--- src/rtl/jtag_shift_seq.sv ---
// jtag_shift_seq: JTAG master sequencer for a single 1149.1 TAP.
// Takes one IR or DR shift command at a time. It generates TCK/TMS/TDI from
// CLK, captures TDO into RSP_DATA, and always returns the TAP to Run_Test_Idle.
// Optional build macro: JTAG_SEQ_TLR_PREAMBLE_EN. When it is defined, every
// command first forces the TAP through Test_Logic_Reset back to Run_Test_Idle.
module jtag_shift_seq #(
  parameter  int MAX_LEN = 32,
  parameter  int TCK_DIV = 4,
  localparam int LW      = $clog2(MAX_LEN + 1)
) (
  input  logic               CLK,
  input  logic               RST,
  input  logic               CMD_VLD,
  output logic               CMD_RDY,
  input  logic               CMD_IR,
  input  logic [LW-1:0]      CMD_LEN,
  input  logic [MAX_LEN-1:0] CMD_DATA,
  output logic               TCK,
  output logic               TMS,
  output logic               TDI,
  input  logic               TDO,
  output logic               RSP_VLD,
  output logic [MAX_LEN-1:0] RSP_DATA,
  output logic               BUSY
);

  // Phase counter spans one full TCK period: low phase, then high phase.
  localparam int          PW      = $clog2(2 * TCK_DIV);
  localparam logic [PW-1:0] PH_RISE = PW'(TCK_DIV);
  localparam logic [PW-1:0] PH_LAST = PW'(2 * TCK_DIV - 1);

  typedef enum logic [2:0] {
    ST_INIT,   // 5x TMS=1 then TMS=0: Test_Logic_Reset, then Run_Test_Idle
    ST_IDLE,   // waiting for a command, TAP parked in Run_Test_Idle
    ST_PRE,    // optional forced Test_Logic_Reset before each command
    ST_HEAD,   // walk from Run_Test_Idle into Shift-DR / Shift-IR
    ST_SHIFT,  // one TCK period per data bit
    ST_TAIL,   // Exit1 -> Update -> Run_Test_Idle
    ST_DONE    // trailing TCK fall, then the response pulse
  } state_t;

  state_t             state;
  state_t             state_after;
  logic [PW-1:0]      ph;
  logic [2:0]         step;
  logic [LW-1:0]      bit_cnt;
  logic               ir_q;
  logic [MAX_LEN-1:0] sh_q;
  logic [MAX_LEN-1:0] mask_q;
  logic [MAX_LEN-1:0] cap_q;
  logic               period_tms;
  logic               period_tdi;
  logic               last_period;
  logic               len_ok;

  assign BUSY   = ~CMD_RDY;
  assign len_ok = (CMD_LEN != '0) && (CMD_LEN <= LW'(MAX_LEN));

  // TMS/TDI for the current TCK period, and whether it is the state's last period.
  always_comb begin
    // NOTE: every output of this block gets a default first, so no path
    // leaves a value unassigned and no latch can be inferred.
    period_tms  = 1'b0;
    period_tdi  = 1'b0;
    last_period = 1'b0;
    state_after = ST_IDLE;
    case (state)
      ST_INIT, ST_PRE: begin
        period_tms  = (step != 3'd5);
        last_period = (step == 3'd5);
        state_after = (state == ST_PRE) ? ST_HEAD : ST_IDLE;
      end
      ST_HEAD: begin
        period_tms  = (step == 3'd0) || (ir_q && (step == 3'd1));
        last_period = ir_q ? (step == 3'd3) : (step == 3'd2);
        state_after = ST_SHIFT;
      end
      ST_SHIFT: begin
        period_tms  = (bit_cnt == '0);
        period_tdi  = sh_q[0];
        last_period = (bit_cnt == '0);
        state_after = ST_TAIL;
      end
      ST_TAIL: begin
        period_tms  = (step == 3'd0);
        last_period = (step == 3'd1);
        state_after = ST_DONE;
      end
      default: ;
    endcase
  end

  // Sequencer FSM and TCK period engine, all outputs registered.
  always_ff @(posedge CLK or posedge RST) begin
    if (RST) begin
      state    <= ST_INIT;
      ph       <= '0;
      step     <= '0;
      bit_cnt  <= '0;
      ir_q     <= 1'b0;
      // NOTE: the data registers are reset as well, because RSP_DATA must read
      // 0 straight out of reset and a stale capture must never leak out.
      sh_q     <= '0;
      mask_q   <= '0;
      cap_q    <= '0;
      TCK      <= 1'b0;
      TMS      <= 1'b1;
      TDI      <= 1'b0;
      CMD_RDY  <= 1'b0;
      RSP_VLD  <= 1'b0;
      RSP_DATA <= '0;
    end else begin
      // NOTE: state is updated with non-blocking assignments only. Every read
      // in this block therefore sees the value from before this edge.
      RSP_VLD <= 1'b0;
      case (state)
        ST_IDLE: begin
          TCK     <= 1'b0;
          CMD_RDY <= 1'b1;
          if (CMD_VLD && CMD_RDY) begin
            CMD_RDY <= 1'b0;
            ir_q    <= CMD_IR;
            bit_cnt <= CMD_LEN - LW'(1);
            sh_q    <= CMD_DATA;
            mask_q  <= MAX_LEN'(1);
            cap_q   <= '0;
            ph      <= '0;
            step    <= '0;
            if (!len_ok) begin
              state <= ST_DONE;
            end else begin
`ifdef JTAG_SEQ_TLR_PREAMBLE_EN
              state <= ST_PRE;
`else
              state <= ST_HEAD;
`endif
            end
          end
        end
        ST_DONE: begin
          TCK <= 1'b0;
          TDI <= 1'b0;
          if (ph == '0) begin
            ph <= PW'(1);
          end else begin
            ph       <= '0;
            RSP_VLD  <= 1'b1;
            RSP_DATA <= cap_q;
            CMD_RDY  <= 1'b1;
            state    <= ST_IDLE;
          end
        end
        default: begin
          // Start of the low phase: TCK falls and TMS/TDI change together.
          if (ph == '0) begin
            TCK <= 1'b0;
            TMS <= period_tms;
            TDI <= period_tdi;
          end
          // Start of the high phase: TCK rises; TDO is captured only while shifting.
          if (ph == PH_RISE) begin
            TCK <= 1'b1;
            if ((state == ST_SHIFT) && TDO) begin
              cap_q <= cap_q | mask_q;
            end
          end
          if (ph == PH_LAST) begin
            ph <= '0;
            if (state == ST_SHIFT) begin
              sh_q   <= sh_q >> 1;
              mask_q <= mask_q << 1;
            end
            if (last_period) begin
              step  <= '0;
              state <= state_after;
            end else if (state == ST_SHIFT) begin
              bit_cnt <= bit_cnt - LW'(1);
            end else begin
              step <= step + 3'd1;
            end
          end else begin
            ph <= ph + PW'(1);
          end
        end
      endcase
    end
  end

endmodule

--- config.mk ---
export PLATFORM = ihp-sg13g2
export DESIGN_NAME = jtag_shift_seq
export DESIGN_NICKNAME = d
export VERILOG_FILES = /design/src/rtl/jtag_shift_seq.sv
export SDC_FILE = /design/constraint.sdc
export NUM_CORES = 1
export LEC_CHECK = 0
export BUFFER_PORTS_ARGS = -buffer_cell sg13g2_buf_2
export CORE_ASPECT_RATIO = 1.25
export CORE_MARGIN = 18
export CORE_UTILIZATION = 35
export CTS_BUF_LIST = sg13g2_buf_8
export DETAILED_ROUTE_END_ITERATION = 10
export PLACE_DENSITY = 0.56
export SETUP_SLACK_MARGIN = 0.1
export SLEW_MARGIN = 20
export SYNTH_ARGS = -nofsm -noshare
export SYNTH_HDL_FRONTEND = slang
export SYNTH_SLANG_ARGS = --single-unit
--- constraint.sdc ---
create_clock -name CLK -period 4.3 [get_ports CLK]
set_input_delay 0.645 -clock CLK [delete_from_list [all_inputs] [get_ports CLK]]
set_output_delay 0.645 -clock CLK [all_outputs]
set_load 0.02 [all_outputs]
* After elaboration in Yosys (flattened, before gate mapping) *
Index checks and enable logic that the tools add are counted.

word-level totals
  flip-flop bits (word level) = 149
  bits of input ports = 43
  output and inout port bits = 38
  word-level logic and storage cells = 120

operators by class
  add/sub/neg operators = 4
  $lt $le $gt $ge = 1
  equal/unequal tests = 17
  muxes and demuxes = 47
  bitwise logic cells = 6
  reductions and logical operators = 31

operator list
  operator                                                               number
  32-bit two-way mux                                                     9
  32-bit case mux with 2 select lines                                    3
  32-bit OR                                                              1
  3-bit two-way mux                                                      10
  6-bit two-way mux                                                      4
  3-bit equality test, second input constant                             6
  3-bit case mux with 2 select lines                                     3
  4-bit AND reduction                                                    4
  3-bit by 2-bit equality test with 1-bit output, second input constant  4
  3-bit case mux with 4 select lines                                     1
  6-bit case mux with 2 select lines                                     1
  2-bit nonzero test                                                     6
  6-bit by 1-bit subtractor with 6-bit output, second input constant     2
  1-bit two-way mux                                                      11
  2-bit AND reduction                                                    5
  3-bit zero test                                                        3
  3-bit nonzero test                                                     3
  1-bit case mux with 4 select lines                                     2
  3-bit by 1-bit adder with 3-bit output, second input constant          2
  3-bit by 1-bit equality test with 1-bit output, second input constant  2
  6-bit less-or-equal comparator, second input constant                  1
  6-bit zero test                                                        1
  6-bit nonzero test                                                     1
  1-bit inverter                                                         5
  10 further kinds                                                       16

* Depth between registers and ports, before layout *
Gate-level depths: netlist (run 1).

  depth in word-level cells = 6
  gate-level depth with buffers = 9
  mapped depth without buffers = 5

* Worst setup path after synthesis (run 1) *
Ideal clock, no wire load.

  path kind = input-to-reg
  start point = in CMD_VLD
  end point = reg sh_q[0]
  setup time = 122 ps
  data arrival time = 1366 ps
  required time = 4178 ps
  path slack = 2812 ps
  stages = 7
  cells stage by stage = nand2_1 nor3_2 or2_1 buf_2 buf_16 buf_8 mux2_1

on the way
  cells in the longest elaborated chain, start to end = 3

RTL lines
  item                                    line  text
  start: declaration                      13    input logic CMD_VLD,
  1-bit logical AND                       120   if (CMD_VLD && CMD_RDY) begin
  2-bit inequality test (no source line)  --
  4-bit AND reduction (no source line)    --
  end signal: assignment                  170   sh_q <= sh_q >> 1;
  end: declaration                        48    logic [MAX_LEN-1:0] sh_q;

No other way between the ends.
A chain may end at the register's enable or synchronous reset.

* Final worst setup path (run 1) *
  start point = in CMD_VLD
  end point = reg mask_q[26]

on the way
  cells in the longest elaborated chain, start to end = 3

RTL lines
  item                                    line  text
  1-bit logical AND                       120
  2-bit inequality test (no source line)  --
  4-bit AND reduction (no source line)    --
  end signal: assignment                  171   mask_q <= mask_q << 1;
  end: declaration                        49    logic [MAX_LEN-1:0] mask_q;

No other way between the ends.

==> flow_summary.ini, run 1 <==
[pwr]
p_leak_uw = 1.451
powerDensity_nw_per_um2 = 215.8
vdd_drop_max_mv = 2.115

[sta]
tightestPinTransition_ns = 0.5533
finalHoldViolCount = 0
clock_skew_ns = 0.006085
drv_slew = 0
drv_fanout = 1
tns_ns = 0
setup_viol = 0
fin_crit_sh_pct = 45.01
fmax_mhz = 516.7
period_needed_ns = 1.935
rsz0062_at_grt = no
max_slew_margin_pct = 77.93

[die]
fp.dieH_um = 251.1
core_um2 = 36270
row_count = 56
taps = 0
die_area_um2 = 52240
initial_utilization_pct = 35.70
top_level_ports = 81
die_w_um = 208.1

[cells_and_area]
finalNetCount = 831
layout-drive-gt1-share_pct = 17.44
synthToLayoutAreaGrowth_pct = 12.23
antennaDiodeCount = 0
stdcell_area_um2 = 14540

[synthesis]
yosysMostFrequentCell = dfrbpq_1
yosysWarnings = 1
syn_avg_cell_area_um2 = 20.43
ys.flop_type = dfrbpq_1
ys_ff_latch = 149
netlist_instances = 634
synth_top_area_share_pct = 56.37
synthTopCellsByCount = dfrbpq_1, mux2_1, inv_1
syn_nets = 677
synthTopCellsByArea = dfrbpq_1, mux2_1, buf_8, a22oi_1, o21ai_1
synthDistinctLibCells = 33
yosysSeqAreaShare_pct = 56.37
synth_top_area_cell = dfrbpq_1
syn_area_um2 = 12950

[grt]
grt_max_degree = 17
track_usage_pct = 5.831
grt_overflow_total = 0
antenna_found_initial = 0
grt_pass1_vias = 5302
grt_pass1_wl_um = 35280

[placement]
port_buffers = 80
placed_area_um2 = 13320
dp_hpwl_um = 16490
finalWeightedCongestion = 0.5006

[worst_setup_path]
critical_path.cell_chain = buf_2, nand2_1, nor3_2, or2_1, buf_1, buf_1, buf_1, buf_1, nand3_1, o21ai_1
crit_top_cell = buf_1
path_delay_family = buffers and inverters
arrival_ns = 2.10
required_ns = 4.46
cp.buffers_inverters = 5
endpoint_kind = flop
slowest_delay_ns = 0.22
crit_fanout = 8
worstSetupPathType = in -> reg
slowest_stage = or2_1
start_kind = input port
reg2reg_slack_ns = 2.40

[status]
status = finished with violations
violations = fanout limit

[routing]
wl_per_cell_um = 27.88
vias_per_cell = 6.194
via_count = 4937
wl_um = 22220
drt-metal2-wl_um = 12340
routed-wl-metal4_um = 255
dr_wl_metal3_um = 9626
dr.first_iter.drc_count = 244
drtAntennaViolNets = 0
drc_errors = 0
drt_first_pass_iters = 4

[cts]
postCtsSetupBuffers = 0
tritoncts = done
clk_latency_ns = 0.30
cts_hold_buf = 0
cts_root_buf = buf_8
clock-sinks = 149
h-tree-depth = 5
cts.repair.resized = 0
numCtsBuffers = 49
clockBufferDepth = 3
clkTransAtPathRegs_ns = 0.03

[min_path]
hold_class = reg -> reg

[run]
max_cap_viol_count = 0
==> final timing paths <==
kind	from	end	cells past startpoint
min in group asynchronous	RST	RSP_DATA[18]	2
min	cap_q[31]	cap_q[31]	2
max reg2reg	state[2]	RSP_DATA[10]	6
min reg2reg	cap_q[31]	cap_q[31]	2
max	CMD_VLD	mask_q[26]	10
max in group asynchronous	RST	RSP_DATA[1]	7
==> through the flow <==
stage                     setup WS (ns)  total power (uW)  instances  util (%)  hold WS (ns)
after CTS                         2.364              3159        797     40.07        0.2964
after global routing              2.196              3231        797     40.07        0.3141
after global placement            2.152              1874        737     36.72        0.2831
after detailed placement          2.056              1875        737     36.72        0.2896
final                             2.365              3136        797     40.07        0.2891
after floorplan                  0.9077              1859        634         -        0.2617
==> layout make-up <==
class | instances | area, um2
clock buffers | 49 | 1156
multi-input cells | 354 | 4320
flip-flops and latches | 149 | 7299
fillers | 2186 | 21740
repair buffers | 155 | 1270
clock inverters | 11 | 59.88
inverters | 79 | 430.0
==> worst min-delay path, cell delays in order (launching register included) <==
cell and delay (ns):
dfrbpq_1 0.18, a21oi_1 0.05, nor2_1 0.03
==> per-layer routing <==
layer / GRT usage [%] / vias to the layer above / part of all wire (%)
Metal5: 0 / - / 0
Metal4: 0.05066 / 0 / 1.1
Metal3: 9.015 / 51 / 43
Metal2: 14.84 / 2261 / 56
Metal1: - / 2625 / -
==> cell families (layout without fill, tap and decap cells) <==
logic type      Yosys count  in the layout  synth area share [%]
simple gates            138            138                 10.23
xor+xnor                  3              3                0.3363
buf+inv                 131            294                 10.28
mux                      99             99                 13.87
compound gates          114            114                 8.913
flops                   149            149                 56.37
==> power breakdown <==
part / switching [uW] / total, uW / internal [uW]
Clock: 435 / 1280 / 840
Sequential: 3.95 / 1810 / 1810
Combinational: 28.6 / 46.3 / 17.6
Total: 467 / 3140 / 2670
==> state kept, by name (all words and copies together) (netlist names), 3 cells and up <==
register and count:
mask_q 32, ph 3, step 3, bit_cnt 6, state 3, sh_q 32
RSP_DATA 32, cap_q 32
==> placed cells by master, fill, tap and decap left out, types with 2 or more instances in the layout <==
cell / n
nor2b_1: 4
or3_1: 2
buf_8: 49
nor2b_2: 2
a21oi_1: 11
nand2b_1: 2
nor2_1: 18
a21o_1: 6
or4_1: 4
nand3b_1: 4
or2_1: 5
nand3_1: 44
a22oi_1: 43
mux2_1: 99
nor2_2: 2
xnor2_1: 3
and2_1: 2
dfrbpq_1: 149
buf_1: 75
nand2_1: 19
buf_2: 80
nand4_1: 9
nor3_1: 6
nor3_2: 3
and4_1: 5
nor4_1: 4
o21ai_1: 50
inv_1: 90
a221oi_1: 4
nand2b_2: 2
Power figures use the tool's default switching activity.
==> run 2: changes to the inputs <==
- PLACE_DENSITY: 0.56 -> 0.58
- clock period: 4.3 -> 1.6 ns (I/O delays scaled with it)
==> run 2 against run 1 <==
Sequential share of layout area down 0.94 points. Clock skew about the same. Clock-buffer cell count did not move. The flow still finishes with violations (fanout limit). Critical path depth decreased by 3. First-iteration DRC count down 12%. Worst hold slack worse by 0.16 ns. Wire length shrank 1.6%. Die area unchanged. Critical path type is now reg -> reg. Critical endpoint is now state[0]. Worst setup slack worse by 2.2 ns. Sequential power grew to 2.7 times the previous value. Cell count grew 2.8%.
==> flow_summary.ini, run 2 (same netlist as run 1, synthesis figures left out) <==
[pwr]
powerDensity_nw_per_um2 = 566.6
p_leak_uw = 1.429
vdd_drop_max_mv = 6.280
finalPower_uw = 8396

[cells_and_area]
finalNetCount = 853
synthToLayoutAreaGrowth_pct = 14.40
antennaDiodeCount = 0
layout-drive-gt1-share_pct = 19.90
layout_common_cells = dfrbpq_1, mux2_1, buf_2, inv_1, buf_1
stdcell_area_um2 = 14820
fillers = 2215
fin_cells = 819
mostFrequentLayoutCell = dfrbpq_1

[sta]
rsz0062_at_grt = yes
tightestPinTransition_ns = 0.2617
drv_slew = 0
fmax_mhz = 713.8
fin_crit_sh_pct = 87.56
finalHoldViolCount = 0
period_needed_ns = 1.401
setup_ws_ns = 0.1990
clock_skew_ns = 0.006478
tns_ns = 0
max_slew_margin_pct = 89.56
drv_fanout = 1
setup_viol = 0

[routing]
vias_per_cell = 5.972
drc_errors = 0
drtAntennaViolNets = 0
wl_per_cell_um = 26.69
wl_um = 21860
dr.first_iter.drc_count = 215
via_count = 4891
drt_first_pass_iters = 4

[placement]
dp_cells = 758
dp_hpwl_um = 16340
dp_slack_ns = 0.1509
finalWeightedCongestion = 0.5008
placed_area_um2 = 13590
port_buffers = 80

[worst_setup_path]
crit_fanout = 7
start_kind = flop
worstSetupPathType = reg -> reg
endpoint_kind = flop
arrival_ns = 1.55
required_ns = 1.75

[grt]
grt_pass1_vias = 5202
track_usage_pct = 5.732
antenna_found_initial = 0
grt_pass1_wl_um = 34320
grt_overflow_total = 0
grt_max_degree = 17

[cts]
clkTransAtPathRegs_ns = 0.03
clockBufferDepth = 3
cts_hold_buf = 0
clk_latency_ns = 0.30
h-tree-depth = 5
clock-sinks = 149
tritoncts = done
numCtsBuffers = 49
cts_root_buf = buf_8

[min_path]
hold_class = in -> reg

[status]
violations = fanout limit
status = finished with violations

[run]
max_cap_viol_count = 0

[die]
fp.dieH_um = 251.1
core_um2 = 36270
taps = 0
top_level_ports = 81
die_area_um2 = 52240
initial_utilization_pct = 35.70
die_w_um = 208.1
row_count = 56
run 2: cell count changes in the layout (fill, tap and decap cells not counted):
| cell | delta |
|---|---|
| buf_2 | +15 |
| buf_8 | +4 |
| buf_4 | +3 |
| dfrbpq_1 | -1 |
| dfrbpq_2 | +1 |
| inv_1 | -1 |
| inv_4 | +1 |
run 2: power breakdown:
part	total, uW	internal (uW)	switching, uW
registers	4880	4870	10.4
logic	129	51.0	77.8
clock network	3390	2260	1130
total	8400	7170	1220
run 2: metal layers:
layer | vias to the layer above | GRT usage, % | share of wire (%) | routed length [um]
Metal1 | 2686 | - | - | -
Metal2 | 2148 | 14.18 | 54 | 11770
Metal3 | 57 | 9.222 | 45 | 9854
Metal4 | 0 | 0 | 1.1 | 236
Metal5 | - | 0 | 0 | 0
run 2: final timing paths:
path	end	start	slack, ns	cells past startpoint
worst max-delay path	state[0]	state[0]	0.20	7
worst min-delay path	ir_q	CMD_IR	0.13	2
worst max register to register	state[0]	state[0]	0.20	7
worst min register to register	TDI	TDI	0.29	2
max in group asynchronous	RSP_DATA[2]	RST	0.88	4
min in group asynchronous	RSP_DATA[12]	RST	0.19	2
run 2: worst max-delay path, stage by stage (launching register included):
cell and delay, ns:
dfrbpq_1 0.23, buf_2 0.14, nor2b_2 0.16, nand4_1 0.16
a21o_1 0.21, buf_1 0.14, and4_1 0.11, a221oi_1 0.10
run 2: layout make-up:
type | count | area [um2] | area share [%]
Clock buffer | 49 | 1156 | 7.801
Clock inverter | 11 | 59.88 | 0.4041
Multi-Input combinational cell | 354 | 4320 | 29.16
Sequential cell | 149 | 7301 | 49.28
Inverter | 79 | 435.5 | 2.939
Timing Repair Buffer | 177 | 1544 | 10.42
run 2: stage by stage:
step | hold WS (ns) | utilization [%]
after global placement | 0.2827 | 37.46
after floorplan | 0.2617 | -
after detailed placement | 0.2848 | 37.46
after global routing | 0.1107 | 40.85
final | 0.1251 | 40.85
after CTS | 0.1069 | 40.81
run 2: what timing repair did:
action | 4_1_cts | 5_1_grt
setup endpoints to repair | 0 | 7
setup buffers | 0 | 1
gates resized for setup | 0 | 3
